## config.mk

```make
export PLATFORM = ihp-sg13g2
export DESIGN_NAME = ccff_bitstream_loader_flat
export DESIGN_NICKNAME = d
export VERILOG_FILES = /design/src/rtl/ccff_bitstream_loader_if.sv /design/src/rtl/ccff_bitstream_loader.sv /design/src/flat_wrapper.sv
export SDC_FILE = /design/constraint.sdc
export NUM_CORES = 1
export LEC_CHECK = 0
export ABC_AREA = 1
export ABC_CLOCK_PERIOD_IN_PS = 3300
export BUFFER_PORTS_ARGS = -buffer_cell sg13g2_buf_2
export CORE_ASPECT_RATIO = 0.7
export CORE_MARGIN = 24
export CORE_UTILIZATION = 38
export CTS_CLUSTER_DIAMETER = 80
export DETAILED_ROUTE_END_ITERATION = 8
export MAX_ROUTING_LAYER = Metal4
export PLACE_DENSITY = 0.69
export SLEW_MARGIN = 20
export SYNTH_ARGS = -nofsm -noshare
export SYNTH_HDL_FRONTEND = slang
export SYNTH_SLANG_ARGS = --single-unit
export TNS_END_PERCENT = 5
```

## constraint.sdc

```tcl
create_clock -name prog_clk -period 3.3 [get_ports prog_clk]
set_input_delay 0 -clock prog_clk [delete_from_list [all_inputs] [get_ports prog_clk]]
set_output_delay 0 -clock prog_clk [all_outputs]
set_load 0.005 [all_outputs]
```

## src/rtl/ccff_bitstream_loader_if.sv

```systemverilog
// ---------------------------------------------------------------------------
// ccff_bitstream_loader_if
// Host-side configuration port of the ccff bitstream loader.
//   start      : pulse, begin a load
//   abort      : pulse, terminate the current load
//   word_data  : bitstream word, MSB shifted into the chain first
//   word_valid : word_data is valid
//   word_ready : loader accepts the word this cycle
// master = host (SoC side), slave = loader.
// ---------------------------------------------------------------------------
interface ccff_bitstream_loader_if #(
    parameter int unsigned WORD_W = 32
) ();
    logic              start;
    logic              abort;
    logic [WORD_W-1:0] word_data;
    logic              word_valid;
    logic              word_ready;

    modport master (
        output start,
        output abort,
        output word_data,
        output word_valid,
        input  word_ready
    );

    modport slave (
        input  start,
        input  abort,
        input  word_data,
        input  word_valid,
        output word_ready
    );
endinterface

```

## src/rtl/ccff_bitstream_loader.sv

```systemverilog
// ---------------------------------------------------------------------------
// ccff_bitstream_loader
// Streams host bitstream words, MSB first, into the head of the FPGA
// configuration-chain (ccff) shift register and generates the chain's shift
// enable. Pads stay isolated (IO_ISOL_N = 0) until a full CHAIN_LEN-bit load
// has completed.
//
// Ports:
//   prog_clk, prog_reset_n : configuration clock, async active-low reset
//   host                   : start/abort and word valid/ready handshake
//   ccff_head              : serial config bit into the chain
//   ccff_shift_en          : chain clock enable (gates prog_clk at top level)
//   ccff_tail              : chain output (old contents)
//   tail_ones              : number of 1s observed on ccff_tail while shifting
//   bit_count              : bits shifted in the current/last load
//   IO_ISOL_N              : pad isolation release, 0 = isolated
//   busy, done             : load in progress / last load completed
// All outputs are registered.
// ---------------------------------------------------------------------------
module ccff_bitstream_loader #(
    parameter int unsigned WORD_W    = 32,
    parameter int unsigned CHAIN_LEN = 1024,
    parameter int unsigned CNT_W     = $clog2(CHAIN_LEN + 1)
) (
    input  logic                         prog_clk,
    input  logic                         prog_reset_n,
    ccff_bitstream_loader_if.slave       host,
    output logic                         ccff_head,
    output logic                         ccff_shift_en,
    input  logic                         ccff_tail,
    output logic [CNT_W-1:0]             tail_ones,
    output logic [CNT_W-1:0]             bit_count,
    output logic                         IO_ISOL_N,
    output logic                         busy,
    output logic                         done
);

    localparam int unsigned      IdxW     = (WORD_W > 1) ? $clog2(WORD_W) : 1;
    localparam logic [CNT_W-1:0] ChainLen = CNT_W'(CHAIN_LEN);
    localparam logic [IdxW-1:0]  TopIdx   = IdxW'(WORD_W - 1);

    typedef enum logic [1:0] {
        StIdle,
        StFetch,
        StShift,
        StDone
    } state_e;

    state_e            state_q, state_d;
    logic [WORD_W-1:0] sreg_q, sreg_d;
    logic [IdxW-1:0]   idx_q, idx_d;
    logic              word_ready_q, word_ready_d;
    logic              head_q, head_d;
    logic              shift_en_q, shift_en_d;
    logic [CNT_W-1:0]  tail_ones_q, tail_ones_d;
    logic [CNT_W-1:0]  bit_count_q, bit_count_d;
    logic              isol_n_q, isol_n_d;
    logic              busy_q, busy_d;
    logic              done_q, done_d;

    always_ff @(posedge prog_clk or negedge prog_reset_n) begin
        if (!prog_reset_n) begin
            state_q      <= StIdle;
            sreg_q       <= '0;
            idx_q        <= '0;
            word_ready_q <= 1'b0;
            head_q       <= 1'b0;
            shift_en_q   <= 1'b0;
            tail_ones_q  <= '0;
            bit_count_q  <= '0;
            isol_n_q     <= 1'b0;
            busy_q       <= 1'b0;
            done_q       <= 1'b0;
        end else begin
            state_q      <= state_d;
            sreg_q       <= sreg_d;
            idx_q        <= idx_d;
            word_ready_q <= word_ready_d;
            head_q       <= head_d;
            shift_en_q   <= shift_en_d;
            tail_ones_q  <= tail_ones_d;
            bit_count_q  <= bit_count_d;
            isol_n_q     <= isol_n_d;
            busy_q       <= busy_d;
            done_q       <= done_d;
        end
    end

    always_comb begin
        state_d      = state_q;
        sreg_d       = sreg_q;
        idx_d        = idx_q;
        word_ready_d = word_ready_q;
        head_d       = head_q;
        shift_en_d   = shift_en_q;
        tail_ones_d  = tail_ones_q;
        bit_count_d  = bit_count_q;
        isol_n_d     = isol_n_q;
        busy_d       = busy_q;
        done_d       = done_q;

        unique case (state_q)
            StIdle, StDone: begin
                if (host.start) begin
                    state_d      = StFetch;
                    word_ready_d = 1'b1;
                    shift_en_d   = 1'b0;
                    busy_d       = 1'b1;
                    done_d       = 1'b0;
                    isol_n_d     = 1'b0;
                    bit_count_d  = '0;
                    tail_ones_d  = '0;
                end
            end

            StFetch: begin
                if (host.abort) begin
                    state_d      = StIdle;
                    word_ready_d = 1'b0;
                    shift_en_d   = 1'b0;
                    busy_d       = 1'b0;
                    done_d       = 1'b0;
                    isol_n_d     = 1'b0;
                end else if (host.word_valid && word_ready_q) begin
                    // First bit goes straight to the head register so the
                    // chain captures it on the very next edge.
                    state_d      = StShift;
                    sreg_d       = host.word_data;
                    head_d       = host.word_data[WORD_W-1];
                    idx_d        = TopIdx;
                    word_ready_d = 1'b0;
                    shift_en_d   = 1'b1;
                end
            end

            StShift: begin
                if (host.abort) begin
                    // The bit launched this cycle is not counted; the chain
                    // contents are meaningless after an abort anyway.
                    state_d      = StIdle;
                    word_ready_d = 1'b0;
                    shift_en_d   = 1'b0;
                    busy_d       = 1'b0;
                    done_d       = 1'b0;
                    isol_n_d     = 1'b0;
                end else begin
                    // This edge is the enabled edge: the chain captures
                    // head_q and ccff_tail presents the bit leaving it.
                    if (bit_count_q != ChainLen) begin
                        bit_count_d = bit_count_q + 1'b1;
                    end
                    if (ccff_tail && (tail_ones_q != ChainLen)) begin
                        tail_ones_d = tail_ones_q + 1'b1;
                    end

                    if (bit_count_q >= ChainLen - 1'b1) begin
                        // Remaining low bits of a partial last word are dropped.
                        state_d    = StDone;
                        shift_en_d = 1'b0;
                        busy_d     = 1'b0;
                        done_d     = 1'b1;
                        isol_n_d   = 1'b1;
                    end else if (idx_q == '0) begin
                        state_d      = StFetch;
                        shift_en_d   = 1'b0;
                        word_ready_d = 1'b1;
                    end else begin
                        head_d = sreg_q[idx_q - 1'b1];
                        idx_d  = idx_q - 1'b1;
                    end
                end
            end

            default: begin
                state_d = StIdle;
            end
        endcase
    end

    assign host.word_ready = word_ready_q;
    assign ccff_head       = head_q;
    assign ccff_shift_en   = shift_en_q;
    assign tail_ones       = tail_ones_q;
    assign bit_count       = bit_count_q;
    assign IO_ISOL_N       = isol_n_q;
    assign busy            = busy_q;
    assign done            = done_q;

endmodule

```

## src/flat_wrapper.sv

```systemverilog
// flat-port wrapper written by rule: the top's interface ports become plain ports
module ccff_bitstream_loader_flat 
#(
    parameter int unsigned WORD_W    = 32,
    parameter int unsigned CHAIN_LEN = 1024,
    parameter int unsigned CNT_W     = $clog2(CHAIN_LEN + 1)
)
  (prog_clk, prog_reset_n, ccff_head, ccff_shift_en, ccff_tail, tail_ones, bit_count, IO_ISOL_N, busy, done, host_start, host_abort, host_word_data, host_word_valid, host_word_ready);
  ccff_bitstream_loader_if #(.WORD_W(WORD_W)) host_i ();
  input  logic prog_clk;
  input  logic prog_reset_n;
  output logic ccff_head;
  output logic ccff_shift_en;
  input  logic ccff_tail;
  output logic [CNT_W-1:0] tail_ones;
  output logic [CNT_W-1:0] bit_count;
  output logic IO_ISOL_N;
  output logic busy;
  output logic done;
  input wire logic [$bits(host_i.start)-1:0] host_start;
  input wire logic [$bits(host_i.abort)-1:0] host_abort;
  input wire logic [$bits(host_i.word_data)-1:0] host_word_data;
  input wire logic [$bits(host_i.word_valid)-1:0] host_word_valid;
  output wire logic [$bits(host_i.word_ready)-1:0] host_word_ready;
  assign host_i.start = host_start;
  assign host_i.abort = host_abort;
  assign host_i.word_data = host_word_data;
  assign host_i.word_valid = host_word_valid;
  assign host_word_ready = host_i.word_ready;
  ccff_bitstream_loader #(.WORD_W(WORD_W), .CHAIN_LEN(CHAIN_LEN), .CNT_W(CNT_W)) u_core (.prog_clk(prog_clk), .prog_reset_n(prog_reset_n), .host(host_i), .ccff_head(ccff_head), .ccff_shift_en(ccff_shift_en), .ccff_tail(ccff_tail), .tail_ones(tail_ones), .bit_count(bit_count), .IO_ISOL_N(IO_ISOL_N), .busy(busy), .done(done));
endmodule
```

## ihp-sg13g2_excerpts/config.mk

```make
# Some lines of ihp-sg13g2/config.mk
# The design's config.mk overrides what is set with ?=.
export DONT_USE_CELLS += \
sg13g2_lgcp_1 \
sg13g2_sighold \
sg13g2_slgcp_1 \
sg13g2_dfrbp_2
export CORE_MARGIN ?= 17.5
export PLACE_DENSITY ?= 0.65
export MIN_ROUTING_LAYER    ?= Metal2
export MAX_ROUTING_LAYER    ?= Metal5
```

## ihp-sg13g2_excerpts/tech.lef

```lef
# Some lines of ihp-sg13g2/lef/sg13g2_tech.lef
LAYER Metal1
  TYPE ROUTING ;
  DIRECTION HORIZONTAL ;
  PITCH 0.42 ;
  WIDTH 0.16 ;
END Metal1
LAYER Metal2
  TYPE ROUTING ;
  DIRECTION VERTICAL ;
  PITCH 0.48 ;
  WIDTH 0.20 ;
END Metal2
LAYER Metal3
  TYPE ROUTING ;
  DIRECTION HORIZONTAL ;
  PITCH 0.42 ;
  WIDTH 0.20 ;
END Metal3
LAYER Metal4
  TYPE ROUTING ;
  DIRECTION VERTICAL ;
  PITCH 0.48 ;
  WIDTH 0.20 ;
END Metal4
LAYER Metal5
  TYPE ROUTING ;
  DIRECTION HORIZONTAL ;
  PITCH 0.42 ;
  WIDTH 0.20 ;
END Metal5
# Some lines of ihp-sg13g2/lef/sg13g2_stdcell.lef
SITE CoreSite
  CLASS CORE ;
  SIZE 0.48 BY 3.78 ;
END CoreSite
```

## ihp-sg13g2_excerpts/setRC.tcl

```tcl
# Some lines of ihp-sg13g2/setRC.tcl
# kohm/um and pF/um, for estimates until the routed wires are extracted.
set_layer_rc -layer Metal2 -resistance 2.53519E-03 -capacitance 1.69121E-04
set_layer_rc -layer Metal3 -resistance 1.54329E-03 -capacitance 1.82832E-04
set_layer_rc -layer Metal4 -resistance 6.31424E-04 -capacitance 1.66454E-04
set_layer_rc -layer Metal5 -resistance 6.84051E-04 -capacitance 8.57431E-05
set_wire_rc -signal -resistance 2.07259E-03 -capacitance 1.73072E-04
set_wire_rc -clock -resistance 2.48603E-03 -capacitance 1.44812E-04
```

## ihp-sg13g2_excerpts/cells.lib

```liberty
/* Parts of the Liberty data used for synthesis and timing (excerpt, values as in the source). It
   holds, for a selection of cell families, the type with the most instances after synthesis of run
   1. It also covers part of the worst setup path after synthesis of run 1. Some of that path's arcs
   have their delay table, with only the index points near the path's slews and loads. Further
   tables are examples, with their first few index points only. Other cells, attributes and tables
   are omitted. */
/* ihp-sg13g2/lib/sg13g2_stdcell_typ_1p20V_25C.lib */
library (sg13g2_stdcell_typ_1p20V_25C) {
  delay_model : table_lookup;
  capacitive_load_unit (1,pf);
  leakage_power_unit : "1pW";
  time_unit : "1ns";
  voltage_unit : "1V";
  nom_temperature : 25;
  nom_voltage : 1.2;
  operating_conditions (sg13g2_stdcell_typ_1p20V_25C) {
    process : 1;
    temperature : 25;
    voltage : 1.2;
  }
  lu_table_template (TIMING_DELAY_7x7ds1) {
    variable_1 : input_net_transition;
    variable_2 : total_output_net_capacitance;
  }
  power_lut_template (passive_POWER_7x1ds1) {
    variable_1 : input_transition_time;
  }
  cell (sg13g2_buf_4) {
    area : 14.5152;
    pin (X) {
      direction : "output";
      function : "A";
      timing () {
        related_pin : "A";
        timing_sense : positive_unate;
        timing_type : combinational;
        cell_rise (TIMING_DELAY_7x7ds1) {
          index_1 ("0.0186, 0.0966, 0.174");
          index_2 ("0.001, 0.0936, 0.156");
          values ( \
            "0.0708627, 0.146472, 0.190494", \
            "0.112562, 0.189354, 0.233147", \
            "0.142069, 0.221334, 0.264958" \
          );
        }
      }
    }
    pin (A) {
      direction : "input";
      capacitance : 0.00370215;
    }
  }
  cell (sg13g2_dfrbpq_1) {
    area : 48.9888;
    cell_leakage_power : 510.516;
    pin (Q) {
      direction : "output";
      function : "IQ";
      timing () {
        related_pin : "CLK";
        timing_sense : non_unate;
        timing_type : rising_edge;
        cell_rise (TIMING_DELAY_7x7ds1) {
          index_1 ("0.0186, 0.0966");
          index_2 ("0.001, 0.0234");
          values ( \
            "0.156312, 0.221556", \
            "0.193883, 0.259702" \
          );
        }
      }
    }
    pin (CLK) {
      direction : "input";
      capacitance : 0.00276968;
      internal_power () {
        rise_power (passive_POWER_7x1ds1) {
          index_1 ("0.0186, 0.0966, 0.174");
          values ( \
            "0.0110468, 0.0106605, 0.0106869" \
          );
        }
      }
    }
    pin (D) {
      direction : "input";
      capacitance : 0.00141962;
    }
    pin (RESET_B) {
      direction : "input";
      capacitance : 0.00508666;
    }
    ff (IQ,IQN) {
      clear : "RESET_B'";
      clocked_on : "CLK";
      next_state : "D";
    }
  }
  cell (sg13g2_inv_1) {
    area : 5.4432;
    cell_leakage_power : 63.0032;
    pin (Y) {
      direction : "output";
      function : "!(A)";
    }
    pin (A) {
      direction : "input";
      capacitance : 0.00286745;
    }
  }
  cell (sg13g2_nand2_1) {
    area : 7.2576;
    cell_leakage_power : 81.2456;
    pin (Y) {
      direction : "output";
      function : "!(A*B)";
    }
    pin (A) {
      direction : "input";
      capacitance : 0.00288593;
    }
    pin (B) {
      direction : "input";
      capacitance : 0.00297812;
    }
  }
  cell (sg13g2_nand2_2) {
    area : 10.8864;
    pin (Y) {
      direction : "output";
      function : "!(A*B)";
      timing () {
        related_pin : "A";
        timing_sense : negative_unate;
        timing_type : combinational;
        cell_fall (TIMING_DELAY_7x7ds1) {
          index_1 ("0.0186, 0.0966, 0.174, 0.3294");
          index_2 ("0.001, 0.0468");
          values ( \
            "0.027759, 0.128487", \
            "0.0486642, 0.169885", \
            "0.0604594, 0.205843", \
            "0.0763355, 0.262417" \
          );
        }
      }
    }
    pin (A) {
      direction : "input";
      capacitance : 0.00559162;
    }
    pin (B) {
      direction : "input";
      capacitance : 0.00571313;
    }
  }
  cell (sg13g2_nand3_1) {
    area : 9.072;
    pin (Y) {
      direction : "output";
      function : "!(A*B*C)";
      timing () {
        related_pin : "A";
        timing_sense : negative_unate;
        timing_type : combinational;
        cell_fall (TIMING_DELAY_7x7ds1) {
          index_1 ("0.0186, 0.0966");
          index_2 ("0.001, 0.0234, 0.039");
          values ( \
            "0.0439296, 0.180243, 0.273306", \
            "0.0694206, 0.217081, 0.310674" \
          );
        }
      }
    }
    pin (A) {
      direction : "input";
      capacitance : 0.00287977;
    }
    pin (B) {
      direction : "input";
      capacitance : 0.00300949;
    }
    pin (C) {
      direction : "input";
      capacitance : 0.00297917;
    }
  }
  cell (sg13g2_nor2_1) {
    area : 7.2576;
    pin (Y) {
      direction : "output";
      function : "!(A+B)";
      timing () {
        related_pin : "B";
        timing_sense : negative_unate;
        timing_type : combinational;
        cell_rise (TIMING_DELAY_7x7ds1) {
          index_1 ("0.0186, 0.0966");
          index_2 ("0.001, 0.0234, 0.039");
          values ( \
            "0.0354437, 0.167884, 0.257977", \
            "0.0583183, 0.203188, 0.293381" \
          );
        }
      }
    }
    pin (A) {
      direction : "input";
      capacitance : 0.00304068;
    }
    pin (B) {
      direction : "input";
      capacitance : 0.00291906;
    }
  }
  cell (sg13g2_nor2_2) {
    area : 10.8864;
    pin (Y) {
      direction : "output";
      function : "!(A+B)";
      timing () {
        related_pin : "B";
        timing_sense : negative_unate;
        timing_type : combinational;
        cell_rise (TIMING_DELAY_7x7ds1) {
          index_1 ("0.0186, 0.0966, 0.174");
          index_2 ("0.001, 0.0234");
          values ( \
            "0.0310609, 0.0993172", \
            "0.0515849, 0.133242", \
            "0.062146, 0.161613" \
          );
        }
      }
    }
    pin (A) {
      direction : "input";
      capacitance : 0.00580332;
    }
    pin (B) {
      direction : "input";
      capacitance : 0.00560432;
    }
  }
}
```

# Word level (Yosys, flattened, before mapping)

Index checks and enable logic that the tools add are counted.

ROM bits: 0
Bits in latches: 0
Memory bits (writable): 0
Input port bits: 38
Flip-flop bits (word level): 66
Output and inout bits: 28
Memories kept: 0
Word-level logic and storage cells: 98

Shift-type cells: 0
Bitwise gates (word level): 1
$lt $le $gt $ge: 2
Eq/ne operators: 19
Multipliers: 0
Add/subtract/negate cells: 3
Div/mod/pow operators: 0
Mux-type cells: 49
Reductions and logical operators: 14

Operator list:

| kind                                                                | count |
|---|---|
| two-way mux 11 bit                                                  | 5 |
| one-hot mux 11 bit (2 select lines)                                 | 2 |
| two-way mux 5 bit                                                   | 5 |
| two-way mux 1 bit                                                   | 23 |
| adder 11 x 1 -> 11 bit, second input constant                       | 2 |
| != test 11 bit, second input constant                               | 2 |
| two-way mux 2 bit                                                   | 6 |
| != test 2 bit, second input constant                                | 6 |
| one-hot mux 1 bit (3 select lines)                                  | 4 |
| AND reduction 4 bit                                                 | 3 |
| greater-or-equal comparator 11 x 10 -> 1 bit, second input constant | 1 |
| one-hot mux 5 bit (2 select lines)                                  | 1 |
| != test 3 x 2 -> 1 bit, second input constant                       | 3 |
| AND reduction 3 bit                                                 | 3 |
| < comparator 5 x 6 -> 1 bit, second input constant                  | 1 |
| != test 2 x 1 -> 1 bit, second input constant                       | 3 |
| one-hot mux 2 bit (3 select lines)                                  | 1 |
| AND reduction 6 bit                                                 | 1 |
| binary-select mux 1 bit (select 5 bit)                              | 1 |
| logical NOT 5 bit                                                   | 1 |
| subtractor 5 x 1 -> 5 bit, second input constant                    | 1 |
| == test 2 bit, second input constant                                | 2 |
| != test 4 x 2 -> 1 bit, second input constant                       | 1 |
| nonzero test 2 bit                                                  | 2 |
| 7 further kinds                                                     | 8 |

# Depth between registers and ports, before layout

Gate-level depths: netlist of run 1.

Depth in word-level cells: 7
Gate-level depth with buffers: 12
Mapped depth without buffers: 12

# Worst setup path before layout of run 1

Ideal clock, no wire load.

Path kind: register -> register
From: register u_core.bit_count_q[1] (netlist: u_core.bit_count[1])
To: register u_core.idx_q[2]
Period minus slack after synthesis: 1.177 ns
Cell stages (with the launch flop): 13
Slack: 2.123 ns
Setup time: 0.121 ns
Buffers on the path: 1
Arrival: 1.056 ns
Required time: 3.179 ns
Path through: dfrbpq_1 -> nand2_2 -> nor2_2 -> nand3_1 -> nor2_2 -> nand2_2 -> nor2_2 -> nand2_2 -> nand3_1 -> buf_4 -> nand2_2 -> nor2_1 -> nor2_1

Cells in the longest elaborated chain, start to end: 3

RTL lines:

| item                                         | RTL line                     | text |
|---|---|---|
| start, declared                              | ccff_bitstream_loader.sv:56  | `logic [CNT_W-1:0] bit_count_q, bit_count_d;` |
| start signal, assigned                       | ccff_bitstream_loader.sv:82  | `bit_count_q <= bit_count_d;` |
| greater-or-equal comparator 11 x 10 -> 1 bit | ccff_bitstream_loader.sv:156 | `if (bit_count_q >= ChainLen - 1'b1) begin` |
| != test 2 bit (no source line)               | -                            |  |
| AND reduction 6 bit (no source line)         | -                            |  |
| end signal, assigned                         | ccff_bitstream_loader.sv:77  | `idx_q <= idx_d;` |
| end, declared                                | ccff_bitstream_loader.sv:51  | `logic [IdxW-1:0] idx_q, idx_d;` |

Every way passes these cells.
A chain may end at the register's enable or synchronous reset.

# Final worst setup path of run 1

From: register u_core.state_q[0]
To: register u_core.sreg_q[30]

Cells in the longest elaborated chain, start to end: 2

RTL lines:

| item                                 | RTL line                     | text |
|---|---|---|
| start, declared                      | ccff_bitstream_loader.sv:49  | `state_e state_q, state_d;` |
| start signal, assigned               | ccff_bitstream_loader.sv:63  | `state_q <= StIdle;` |
| start signal, assigned               | ccff_bitstream_loader.sv:75  | `state_q <= state_d;` |
| == test 2 x 1 -> 1 bit               | ccff_bitstream_loader.sv:102 | `unique case (state_q)` |
| AND reduction 3 bit (no source line) | -                            |  |
| end signal, assigned                 | ccff_bitstream_loader.sv:76  | `sreg_q <= sreg_d;` |
| end, declared                        | ccff_bitstream_loader.sv:50  | `logic [WORD_W-1:0] sreg_q, sreg_d;` |

Every way passes these cells.

# Use of the excerpt's cells after synthesis of run 1

Cells by type:

| cell             | count | area (um^2) |
|---|---|---|
| nand2_1          | 90    | 653.2 |
| dfrbpq_1         | 66    | 3233.3 |
| inv_1            | 46    | 250.4 |
| nor2_1           | 38    | 275.8 |
| nand3_1          | 26    | 235.9 |
| nor2_2           | 8     | 87.1 |
| nand2_2          | 7     | 76.2 |
| buf_4            | 1     | 14.5 |
| other types (15) | 126   | 1407.9 |
| all cells        | 408   | 6234.2 |

# Slew, load and delay along the worst setup path after synthesis of run 1

Ideal clock, no wire load.

Path kind: register -> register
Launch clock arrival: 0.0000 ns

Arcs:

| cell     | timing arc | edge in and out | input slew (ns) | fanout | output load (pF) | cell delay (ns) | output arrival (ns) |
|---|---|---|---|---|---|---|---|
| dfrbpq_1 | CLK to Q   | rise to rise    | 0.0000          | 6      | 0.0222           | 0.2091          | 0.2091 |
| nand2_2  | A to Y     | rise to fall    | 0.0986          | 1      | 0.0058           | 0.0619          | 0.2709 |
| nor2_2   | A to Y     | fall to rise    | 0.0444          | 3      | 0.0089           | 0.0717          | 0.3426 |
| nand3_1  | A to Y     | rise to fall    | 0.0580          | 2      | 0.0085           | 0.1041          | 0.4467 |
| nor2_2   | B to Y     | fall to rise    | 0.0982          | 3      | 0.0119           | 0.0917          | 0.5384 |
| nand2_2  | A to Y     | rise to fall    | 0.0785          | 2      | 0.0085           | 0.0628          | 0.6012 |
| nor2_2   | B to Y     | fall to rise    | 0.0478          | 3      | 0.0119           | 0.0744          | 0.6756 |
| nand2_2  | A to Y     | rise to fall    | 0.0708          | 4      | 0.0116           | 0.0682          | 0.7438 |
| nand3_1  | A to Y     | fall to rise    | 0.0549          | 1      | 0.0039           | 0.0459          | 0.7897 |
| buf_4    | A to X     | rise to rise    | 0.0412          | 7      | 0.0235           | 0.1014          | 0.8911 |
| nand2_2  | A to Y     | rise to fall    | 0.0413          | 6      | 0.0171           | 0.0713          | 0.9624 |
| nor2_1   | B to Y     | fall to rise    | 0.0652          | 1      | 0.0030           | 0.0616          | 1.0240 |
| nor2_1   | B to Y     | rise to fall    | 0.0526          | 1      | 0.0014           | 0.0324          | 1.0564 |

Arrival: 1.0564 ns
Required time: 3.1793 ns
Slack: 2.1229 ns

==> qor.log, run 1 <==
qor: detailed_routing.vias_per_cell 5.65
qor: floorplanning.design.core.area 15600 um^2
qor: timing.fin_setup_tns 0 ns
qor: clock_network.ctsResizeCount 0
qor: global_route.grt_pass1_vias 3402
qor: detailed_routing.drc 0
qor: final_layout.seq_area 3230 um^2
qor: final_layout.layout.filler_cells 880
qor: final_layout.finalNonFillerCells 548
qor: yosys.synth.net_count 446
qor: critical_path.timing.critical_path.slowest_stage_cell sg13g2_buf_1
qor: yosys.number_of_flip_flops_and_latches_in_the_synthesized_netlist 66
qor: outcome.status complete, but fails checks
qor: critical_path.critPathBufInv 5
qor: flow_run.maxCapViolCount 0
qor: place.buffer_ports.inserted 65
qor: floorplanning.fp.dieArea 31200 um^2
qor: final_layout.multi_input_comb_area 2640 um^2
qor: critical_path.data_arrival_critical_path 1.75 ns
qor: yosys.cell_count_after_synthesis 408
qor: detailed_routing.dr_total_vias 3097
qor: global_route.total_global_routing_overflow 0
qor: critical_path.worst_path_dominant_cell_family buffers and inverters
qor: critical_path.critical_path_launch_point_type flop
qor: place.hpwlAfterDp 10.3 mm
qor: clock_network.worst_setup_hold_path_clk_slew 0.03 ns
qor: worst_hold_path.timing.hold.worst.start ccff_tail
qor: floorplanning.taps 0
qor: pwr.max-vdd-ir-drop 9.87 mV
qor: pwr.p_leak 516 nW
qor: floorplanning.ioPinCount 66
qor: final_layout.layout_common_cells sg13g2_nand2_1, sg13g2_dfrbpq_1, sg13g2_buf_2, sg13g2_inv_1, sg13g2_nor2_1
qor: timing.worst_clock_skew 0.00588 ns
qor: global_route.grt_pass1_wl 21.4 mm
qor: clock_network.cts_htree_levels 4
qor: pwr.internal_power_of_the_cells 0.00246 W
qor: final_layout.layout_commonest_cell sg13g2_nand2_1
qor: critical_path.timing_worst_setup_path_type flop to flop
qor: yosys.synth_top_cells_by_area sg13g2_dfrbpq_1, sg13g2_nand2_1, sg13g2_mux2_1
qor: pwr.p_sw_frac 0.235
qor: worst_hold_path.worst_hold_path_type input port to flop
qor: final_layout.post_layout_net_count 574
qor: timing.worst_hold_margin 0.0159 ns
qor: timing.min_period_over_period 0.478
qor: yosys.syn_area_per_cell 15.3 um^2
qor: clock_network.hold_buffers 33
qor: timing.rsz0062_at_grt no
qor: timing.fanout_violations 1
qor: detailed_routing.wirelength 13.4 mm
qor: pwr.combPwrFrac 0.207
qor: place.place.detailed.instances 484
qor: clock_network.cts_setup_buffers 0
qor: pwr.p_switching 0.000756 W
qor: critical_path.timing.rr.start u_core.state_q[0]
qor: floorplanning.initial_utilization 0.400
qor: yosys.share_of_yosys_cell_area_claimed_by_the_top_area_cell_type 0.519
qor: critical_path.cp-end-kind flop
qor: detailed_routing.wl_metal4 295 um
qor: critical_path.cp_max_stage_delay 0.21 ns
qor: global_route.largest_net_degree_at_the_start_of_global_routing 17
qor: yosys.synthesis.area 6230 um^2
qor: detailed_routing.routedWlPerCell 24.4 um
qor: floorplanning.die_width 201 um
qor: yosys.synth_top_cell_by_area sg13g2_dfrbpq_1
qor: timing.finalSetupViolations 0
qor: timing.min_period 1.58 ns
qor: yosys.yosys_warn_count 1
qor: pwr.powerDensity 389 nW/um^2
qor: global_route.antenna_found_initial 0
qor: timing.relSlewSlack 0.889
qor: detailed_routing.remaining_antenna_violation_count 0
qor: timing.final_hold_viol_count 0
qor: detailed_routing.drtIter0Drc 179
qor: clock_network.cts_num_sinks 66
qor: timing.clock.fmax 0.634 GHz
qor: final_layout.num_antenna_cells 0
qor: yosys.synth_sequential_area_ratio 0.519
qor: global_route.grtUsageTotal 0.0839
qor: detailed_routing.routed-wl-metal3 6.55 mm
qor: critical_path.crit_top_cell sg13g2_buf_1
qor: detailed_routing.detail_route.wirelength.metal2 6.52 mm
qor: timing.slew_viol_final 0
qor: floorplanning.die_h 155 um
qor: critical_path.worst_ep_required 3.47 ns
qor: outcome.failing_checks fanout limit
qor: critical_path.critical_path_peak_fanout 8
qor: final_layout.fraction_of_final_layout_cells_sized_beyond_drive_strength_1 0.181
qor: yosys.synth.lib_cells_used.distinct 23
qor: floorplanning.core.rowCount 27
qor: critical_path.worst_setup_path_startpoint u_core.state_q[0]
qor: critical_path.timing.critical_path.cells inv_1 -> nor2_1 -> inv_1 -> nor2_1 -> nand2_2 -> buf_1 -> buf_1 -> buf_1 -> mux2_1
qor: place.place_congestion 0.621
qor: final_layout.syn2layout_area_growth 32.4%
qor: detailed_routing.drt_pre_antenna_iters 4
qor: pwr.power.share.clock 0.323
qor: clock_network.cts_root_buf sg13g2_buf_8
qor: timing.worst-slew-pin-transition 0.278 ns
qor: clock_network.insertion_delay 0.29 ns
qor: clock_network.cts_buffers 17
qor: clock_network.clock_path_buffers 2
qor: pwr.sequentialPowerShare 0.471
qor: clock_network.tritoncts built
==> Yosys cell counts <==
library cell and n:
sg13g2_nand3b_1 2, sg13g2_nor2b_1 9, sg13g2_buf_4 1, sg13g2_mux2_1 25, sg13g2_dfrbpq_1 66, sg13g2_nand2_2 7
sg13g2_inv_1 46, sg13g2_nor3_1 4, sg13g2_buf_2 3, sg13g2_nand2_1 90, sg13g2_nor2_1 38, sg13g2_nor4_1 3
sg13g2_nand4_1 7, sg13g2_nor2_2 8, sg13g2_a21oi_2 1, sg13g2_nand3_1 26, sg13g2_nand2b_1 7, sg13g2_o21ai_1 15
sg13g2_inv_2 1, sg13g2_xnor2_1 4, sg13g2_buf_1 9, sg13g2_a21oi_1 34, sg13g2_a22oi_1 2
==> worst register-to-register path, stage delays in order (launching register included) <==
cell             delay (ns)
sg13g2_dfrbpq_1        0.20
sg13g2_inv_1           0.04
sg13g2_nor2_1          0.11
sg13g2_inv_1           0.07
sg13g2_nor2_1          0.13
sg13g2_nand2_2         0.14
sg13g2_buf_1           0.19
sg13g2_buf_1           0.20
sg13g2_buf_1           0.21
sg13g2_mux2_1          0.18
==> per-layer routing <==
metal   up-vias  GRT usage  share of wire
Metal1     1643          -              -
Metal2     1401      0.138           0.49
Metal3       53      0.107           0.49
Metal4        0          0          0.022
Metal5        -          -              0
==> cell type report <==
cell class              count  share of cell area
clock inverters            14             0.00923
repair buffers            122               0.158
inverters                  47              0.0312
clock buffers              17              0.0908
multi-input cells         282               0.319
flip-flops and latches     66               0.392
==> per-stage QoR <==
| stage | utilization | setup slack (ns) | cell area [um^2] | power, W |
|---|---|---|---|---|
| after CTS | 0.530 | 1.71 | 8260 | 0.00323 |
| after global placement | 0.442 | 1.81 | 6890 | 0.00214 |
| after detailed placement | 0.442 | 1.73 | 6890 | 0.00216 |
| final | 0.530 | 1.72 | 8260 | 0.00321 |
| after floorplan | - | 2.12 | 6230 | 0.00195 |
| after global routing | 0.530 | 1.56 | 8260 | 0.00338 |
==> power by group through the flow <==
stage,clock [W],combinational (W),sequential (W)
floorplan,0,0.000465,0.00149
global route,0.00109,0.000756,0.00154
detailed placement,0,0.000639,0.00152
global placement,0,0.000619,0.00152
finish,0.00104,0.000664,0.00151
CTS,0.00104,0.000668,0.00152
==> cells by family (layout without fill, tap and decap cells) <==
logic type,Yosys count,after routing,share of synthesized area
XOR/XNOR,4,4,0.00931
AND/OR/NAND/NOR,201,201,0.264
flip-flops,66,66,0.519
AO/OA/AOI/OAI,52,52,0.0771
multiplexers,25,25,0.0728
buffers and inverters,60,200,0.0585
==> final timing paths <==
| path | endpoint | slack (ns) | depth (start not counted) |
|---|---|---|---|
| max reg2reg | u_core.sreg_q[30] | 1.72 | 9 |
| min in group asynchronous | u_core.sreg_q[26] | 0.29 | 2 |
| max in group asynchronous | u_core.sreg_q[28] | 2.22 | 5 |
| min reg2reg | u_core.ccff_shift_en | 0.29 | 2 |
| min | u_core.tail_ones[9] | 0.02 | 5 |
| max | u_core.sreg_q[30] | 1.72 | 9 |
==> sequential cells by signal, summed over array words and instances (netlist names) <==
name and flops:
u_core.ccff_head 1, u_core.host.word_ready 1, u_core.tail_ones 11, u_core.state_q 2, u_core.sreg_q 32, u_core.bit_count 11, u_core.busy 1, u_core.IO_ISOL_N 1
u_core.idx_q 5, u_core.ccff_shift_en 1
No activity file was read; power rests on OpenSTA's default activity.
==> run 2, diff against run 1 <==
- ABC_AREA: 1 -> 0
- ABC_CLOCK_PERIOD_IN_PS: 3300 -> 1400
- PLACE_DENSITY: 0.69 -> 0.71
- clock period: 3.3 -> 1.4 ns (I/O delays scaled with it)
==> qor.log, run 2 <==
qor: clock_network.insertion_delay 0.29 ns
qor: critical_path.timing.rr.start u_core.bit_count[4]
qor: critical_path.worst_setup_path_startpoint u_core.bit_count[4]
qor: final_layout.layout.filler_cells 834
qor: timing.worst_clock_skew 0.00545 ns
qor: detailed_routing.routedWlPerCell 27.1 um
qor: detailed_routing.dr_total_vias 3174
qor: global_route.grtUsageTotal 0.0832
qor: flow_run.maxCapViolCount 0
qor: global_route.largest_net_degree_at_the_start_of_global_routing 17
qor: detailed_routing.drtIter0Drc 169
qor: detailed_routing.vias_per_cell 6.14
qor: yosys.synth_ff_type sg13g2_dfrbpq_1
qor: yosys.share_of_yosys_cell_area_claimed_by_the_top_area_cell_type 0.512
qor: floorplanning.initial_utilization 0.403
qor: clock_network.worst_setup_hold_path_clk_slew 0.03 ns
qor: floorplanning.design.core.area 15700 um^2
qor: timing.worst-slew-pin-transition 0.239 ns
qor: yosys.synth_top_cells_by_area sg13g2_dfrbpq_1, sg13g2_mux2_1, sg13g2_o21ai_1
qor: yosys.synth.top_cells.by_count sg13g2_dfrbpq_1, sg13g2_mux2_1, sg13g2_o21ai_1, sg13g2_nor2_1, sg13g2_nand2_1
qor: place.hpwlAfterDp 10.6 mm
qor: critical_path.cp-end-kind flop
qor: critical_path.data_arrival_critical_path 1.48 ns
qor: clock_network.cts_num_sinks 66
qor: floorplanning.ioPinCount 66
qor: final_layout.number_of_flip_flops_in_the_largest_register 32
qor: yosys.number_of_flip_flops_and_latches_in_the_synthesized_netlist 66
qor: timing.worst_hold_margin 0.0647 ns
qor: final_layout.num_antenna_cells 0
qor: timing.slew_viol_final 0
qor: yosys.synth_sequential_area_ratio 0.512
qor: final_layout.post_layout_net_count 543
qor: yosys.synthesis.area 6310 um^2
qor: critical_path.critical_path_peak_fanout 8
qor: detailed_routing.drt_pre_antenna_iters 4
qor: timing.fin_setup_tns 0 ns
qor: critical_path.timing.reg2reg.setup_slack 0.08 ns
qor: timing.clock.fmax 0.759 GHz
qor: final_layout.final_core_utilization 0.542
qor: final_layout.syn2layout_area_growth 34.6%
qor: clock_network.tritoncts built
qor: yosys.synth.most_common_cell sg13g2_dfrbpq_1
qor: timing.fanout_violations 1
qor: place.buffer_ports.inserted 65
qor: clock_network.cts_buffers 17
qor: global_route.gr-max-usage-layer Metal2
qor: floorplanning.die_width 202 um
qor: yosys.synth.lib_cells_used.distinct 32
qor: global_route.globalRoutemetal3Util 0.107
qor: yosys.synth.net_count 389
qor: clock_network.cts_htree_levels 4
qor: yosys.syn_area_per_cell 18.0 um^2
qor: outcome.failing_checks fanout limit
qor: yosys.yosys_warn_count 1
qor: global_route.antenna_found_initial 0
qor: floorplanning.taps 0
qor: timing.final_hold_viol_count 0
qor: timing.finalSetupViolations 0
qor: critical_path.critical_path_launch_point_type flop
qor: global_route.grt_pass1_wl 21.9 mm
qor: yosys.synth_top_cell_by_area sg13g2_dfrbpq_1
qor: final_layout.layout_common_cells sg13g2_buf_2, sg13g2_dfrbpq_1, sg13g2_buf_1, sg13g2_mux2_1, sg13g2_o21ai_1
qor: final_layout.finalInstanceArea 8500 um^2
qor: final_layout.fraction_of_final_layout_cells_sized_beyond_drive_strength_1 0.188
qor: global_route.gr_metal2_demand_resource 0.134
qor: floorplanning.core.rowCount 27
qor: critical_path.worst_r2r_endpoint u_core.idx_q[3]
qor: floorplanning.fp.dieArea 31500 um^2
qor: pwr.max-vdd-ir-drop 20.9 mV
qor: timing.min_period_over_period 0.941
qor: place.placedInstanceArea 7040 um^2
qor: critical_path.worstRegToRegCells 6
qor: outcome.status complete, but fails checks
qor: place.place_congestion 0.614
qor: detailed_routing.wirelength 14.0 mm
qor: pwr.p_leak 517 nW
qor: timing.rsz0062_at_grt yes
qor: critical_path.timing_worst_setup_path_type flop to flop
qor: final_layout.layout_commonest_cell sg13g2_buf_2
qor: worst_hold_path.worst_hold_path_type input port to flop
qor: pwr.powerDensity 896 nW/um^2
qor: timing.relSlewSlack 0.905
qor: floorplanning.die_h 156 um
qor: clock_network.cts_root_buf sg13g2_buf_8
qor: critical_path.worst_ep_required 1.56 ns
qor: final_layout.max_flop_register u_core.sreg_q
qor: yosys.cell_count_after_synthesis 351
qor: clock_network.clock_path_buffers 2
qor: global_route.metal4_usage 0.00156
qor: detailed_routing.remaining_antenna_violation_count 0
qor: detailed_routing.drc 0
qor: timing.min_period 1.32 ns
qor: global_route.total_global_routing_overflow 0
qor: critical_path.timing.critical_path.to u_core.idx_q[3]
qor: global_route.grt_pass1_vias 3375
run 2: kinds of logic (layout without fill, tap and decap cells):
group	count (synthesis)	after routing	share of synthesized area
flip-flops	66	66	0.512
AND/OR/NAND/NOR	125	125	0.177
AO/OA/AOI/OAI	75	75	0.121
XOR/XNOR	10	10	0.0230
multiplexers	40	40	0.118
buffers and inverters	35	201	0.0483
run 2: worst min path at each step:
| stage | end | slack [ns] | depth (start not counted) | from |
|---|---|---|---|---|
| floorplan | u_core.IO_ISOL_N | 0.1 | 0 | prog_reset_n |
| global placement | u_core.sreg_q[13] | 0.17 | 3 | host_word_data[13] |
| detailed placement | u_core.sreg_q[13] | 0.17 | 3 | host_word_data[13] |
| CTS | u_core.tail_ones[2] | 0.03 | 5 | ccff_tail |
| global route | u_core.idx_q[1] | 0.08 | 5 | host_word_valid |
| finish | u_core.tail_ones[2] | 0.06 | 5 | ccff_tail |
run 2: repair_timing:
item	4_1_cts	5_1_grt
setup buffers	0	6
hold buffers	34	0
setup endpoints to repair	0	25
gates resized for setup	0	7
hold endpoints to repair	34	0
run 2: critical path: stages, from the launching register on:
cell             delay, ns
sg13g2_dfrbpq_1       0.24
sg13g2_nand4_1        0.24
sg13g2_nor3_2         0.13
sg13g2_or4_1          0.24
sg13g2_inv_1          0.13
sg13g2_a21o_1         0.14
sg13g2_o21ai_1        0.08
run 2: where the power goes:
part | internal [W] | total, W | switching, W
sequential | 0.00335 | 0.00362 | 0.000263
combinational | 0.000823 | 0.00155 | 0.000724
clock | 0.00174 | 0.00245 | 0.000710
total | 0.00591 | 0.00761 | 0.00170
run 2: layer usage:
layer / share of wire / vias to the layer above / wire (um)
Metal1: - / 1621 / -
Metal4: 0.032 / 0 / 446
Metal5: 0 / - / 0
Metal2: 0.47 / 1473 / 6520
Metal3: 0.50 / 80 / 7030
run 2: per-stage QoR:
stage | power [W] | setup slack, ns | instances
3_5_place_dp | 0.00506 | 0.0140 | 446
5_1_grt | 0.00794 | -0.0251 | 517
4_1_cts | 0.00759 | 0.00966 | 511
3_3_place_gp | 0.00500 | 0.102 | 446
6_report | 0.00761 | 0.0832 | 517
2_1_floorplan | 0.00463 | 0.211 | 351
run 2: final cells by class:
| class | count | area [um^2] | area share |
|---|---|---|---|
| flip-flops and latches | 66 | 3230 | 0.381 |
| inverters | 18 | 98.0 | 0.0115 |
| multi-input cells | 250 | 2800 | 0.329 |
| clock inverters | 14 | 76.2 | 0.00897 |
| repair buffers | 152 | 1540 | 0.182 |
| clock buffers | 17 | 749 | 0.0882 |
==> run 3, diff against run 2 <==
--- a/config.mk
+++ b/config.mk
@@ -15,5 +15,5 @@
 export DETAILED_ROUTE_END_ITERATION = 8
 export MAX_ROUTING_LAYER = Metal4
-export PLACE_DENSITY = 0.71
+export PLACE_DENSITY = 0.7
 export SLEW_MARGIN = 20
 export SYNTH_ARGS = -nofsm -noshare
==> constraint.sdc (replaced) <==
create_clock -name prog_clk -period 1.4 [get_ports prog_clk]
set_input_delay 0.28 -clock prog_clk [delete_from_list [all_inputs] [get_ports prog_clk]]
set_output_delay 0.28 -clock prog_clk [all_outputs]
set_load 0.005 [all_outputs]
==> qor.log, run 3 (synthesis gave the netlist of run 2 again) <==
qor: outcome.status complete, but fails checks
qor: outcome.failing_checks fanout limit
qor: pwr.sequentialPowerShare 0.478
qor: final_layout.fraction_of_final_layout_cells_sized_beyond_drive_strength_1 0.200
qor: floorplanning.initial_utilization 0.403
qor: critical_path.critical_path_launch_point_type flop
qor: critical_path.worst_r2r_endpoint u_core.ccff_head
qor: detailed_routing.remaining_antenna_violation_count 0
qor: critical_path.cp-end-kind flop
qor: clock_network.cts_buffers 17
qor: pwr.p_switching 0.00166 W
qor: critical_path.critical_path_peak_fanout 7
qor: timing.min_period 1.28 ns
qor: final_layout.number_of_flip_flops_in_the_largest_register 32
qor: detailed_routing.dr_total_vias 2951
qor: pwr.internal_power_of_the_cells 0.00587 W
qor: clock_network.cts_root_buf sg13g2_buf_8
qor: detailed_routing.drc 0
qor: floorplanning.ioPinCount 66
qor: pwr.power.share.clock 0.322
qor: floorplanning.die_h 156 um
qor: clock_network.ctsResizeCount 0
qor: clock_network.cts_setup_buffers 0
qor: worst_hold_path.worst_hold_path.num_cells 2
qor: timing.rsz0062_at_grt yes
qor: global_route.total_global_routing_overflow 0
qor: final_layout.syn2layout_area_growth 25.7%
qor: detailed_routing.drtIter0Drc 113
qor: worst_hold_path.worst_hold_path_type input port to flop
qor: pwr.p_leak 533 nW
qor: timing.min_period_over_period 0.918
qor: timing.worst_clock_skew 0.00928 ns
qor: clock_network.cts_htree_levels 4
qor: place.buffer_ports.inserted 65
qor: detailed_routing.wl_metal4 130 um
qor: final_layout.final_core_utilization 0.506
qor: timing.finalSetupViolations 0
qor: critical_path.timing_worst_setup_path_type flop to flop
qor: detailed_routing.routedWlPerCell 27.4 um
qor: global_route.antenna_found_initial 0
qor: worst_hold_path.min_delay_worst_endpoint u_core.IO_ISOL_N
qor: critical_path.worstRegToRegCells 6
qor: timing.clock.fmax 0.778 GHz
qor: critical_path.timing.rr.start u_core.bit_count[1]
qor: critical_path.worst_ep_required 1.57 ns
qor: clock_network.cts_num_sinks 66
qor: place.hpwlAfterDp 10.5 mm
qor: timing.relSlewSlack 0.908
qor: final_layout.finalInstanceArea 7940 um^2
qor: final_layout.layout_commonest_cell sg13g2_buf_2
qor: detailed_routing.routed-wl-metal3 6.70 mm
qor: floorplanning.design.core.area 15700 um^2
qor: place.place_congestion 0.626
qor: critical_path.timing.reg2reg.setup_slack 0.12 ns
qor: detailed_routing.vias_per_cell 6.15
qor: flow_run.maxCapViolCount 0
qor: detailed_routing.wirelength 13.2 mm
qor: final_layout.num_antenna_cells 0
qor: place.placedInstanceArea 7100 um^2
qor: timing.worst-slew-pin-transition 0.231 ns
qor: pwr.report.power.total 0.00753 W
qor: final_layout.layout_common_cells sg13g2_buf_2, sg13g2_dfrbpq_1, sg13g2_buf_1, sg13g2_mux2_1, sg13g2_o21ai_1
qor: global_route.largest_net_degree_at_the_start_of_global_routing 17
qor: timing.worst_hold_margin 0.161 ns
qor: clock_network.insertion_delay 0.30 ns
qor: detailed_routing.detail_route.wirelength.metal2 6.33 mm
qor: pwr.p_sw_frac 0.220
qor: global_route.grt_pass1_vias 3236
qor: final_layout.max_flop_register u_core.sreg_q
qor: timing.fin_setup_tns 0 ns
qor: floorplanning.core.rowCount 27
qor: global_route.grtUsageTotal 0.0815
qor: clock_network.worst_setup_hold_path_clk_slew 0.03 ns
qor: clock_network.clock_path_buffers 2
qor: floorplanning.fp.dieArea 31500 um^2
qor: clock_network.hold_buffers 0
qor: critical_path.worst_setup_path_startpoint u_core.bit_count[1]
qor: global_route.grt_pass1_wl 21.2 mm
qor: final_layout.post_layout_net_count 506
qor: floorplanning.taps 0
qor: timing.fanout_violations 1
qor: floorplanning.die_width 202 um
qor: timing.slew_viol_final 0
qor: pwr.powerDensity 948 nW/um^2
qor: clock_network.tritoncts built
qor: critical_path.data_arrival_critical_path 1.45 ns
qor: detailed_routing.drt_pre_antenna_iters 4
qor: timing.final_hold_viol_count 0
qor: pwr.combPwrFrac 0.199
qor: pwr.max-vdd-ir-drop 8.77 mV
qor: worst_hold_path.timing.hold.worst.start host_abort
## run 3: routing by layer
metal   vias up  global-route usage  share of wire
Metal1     1544                   -              -
Metal2     1376               0.132           0.48
Metal3       31               0.104           0.51
Metal4        0            0.000568         0.0099
Metal5        -                   -              0
## run 3: layout make-up
class                           instances  area (um^2)
Sequential cell                        66         3240
Timing Repair Buffer                  115          992
Inverter                               18         99.8
Clock inverter                         14         76.2
Multi-Input combinational cell        250         2790
Fill cell                             908         7740
Clock buffer                           17          749
## run 3: power by group through the flow
stage          clock, W  combinational [W]  sequential, W
5_1_grt         0.00256            0.00167        0.00367
6_report        0.00243            0.00150        0.00360
3_5_place_dp          0            0.00147        0.00363
2_1_floorplan         0            0.00109        0.00354
3_3_place_gp          0            0.00143        0.00362
4_1_cts         0.00246            0.00149        0.00361
## run 3: worst max path at each step
stage	to
floorplan	u_core.tail_ones[10]
finish	u_core.ccff_head
CTS	u_core.bit_count[8]
detailed placement	u_core.tail_ones[10]
global route	u_core.tail_ones[10]
global placement	u_core.tail_ones[10]
## run 3: worst max-delay path: stages, from the launching register on
cell             delay [ns]
sg13g2_dfrbpq_1        0.25
sg13g2_nand4_1         0.18
sg13g2_nor3_1          0.20
sg13g2_or4_1           0.20
sg13g2_nor2b_2         0.18
sg13g2_nor3_1          0.07
sg13g2_a22oi_1         0.07
## run 3: through the flow
step	cells	worst slack, ns
final	480	0.115
after floorplan	351	0.131
after global placement	449	0.0426
after detailed placement	449	0.0553
after CTS	480	0.0789
after global routing	480	-0.00517
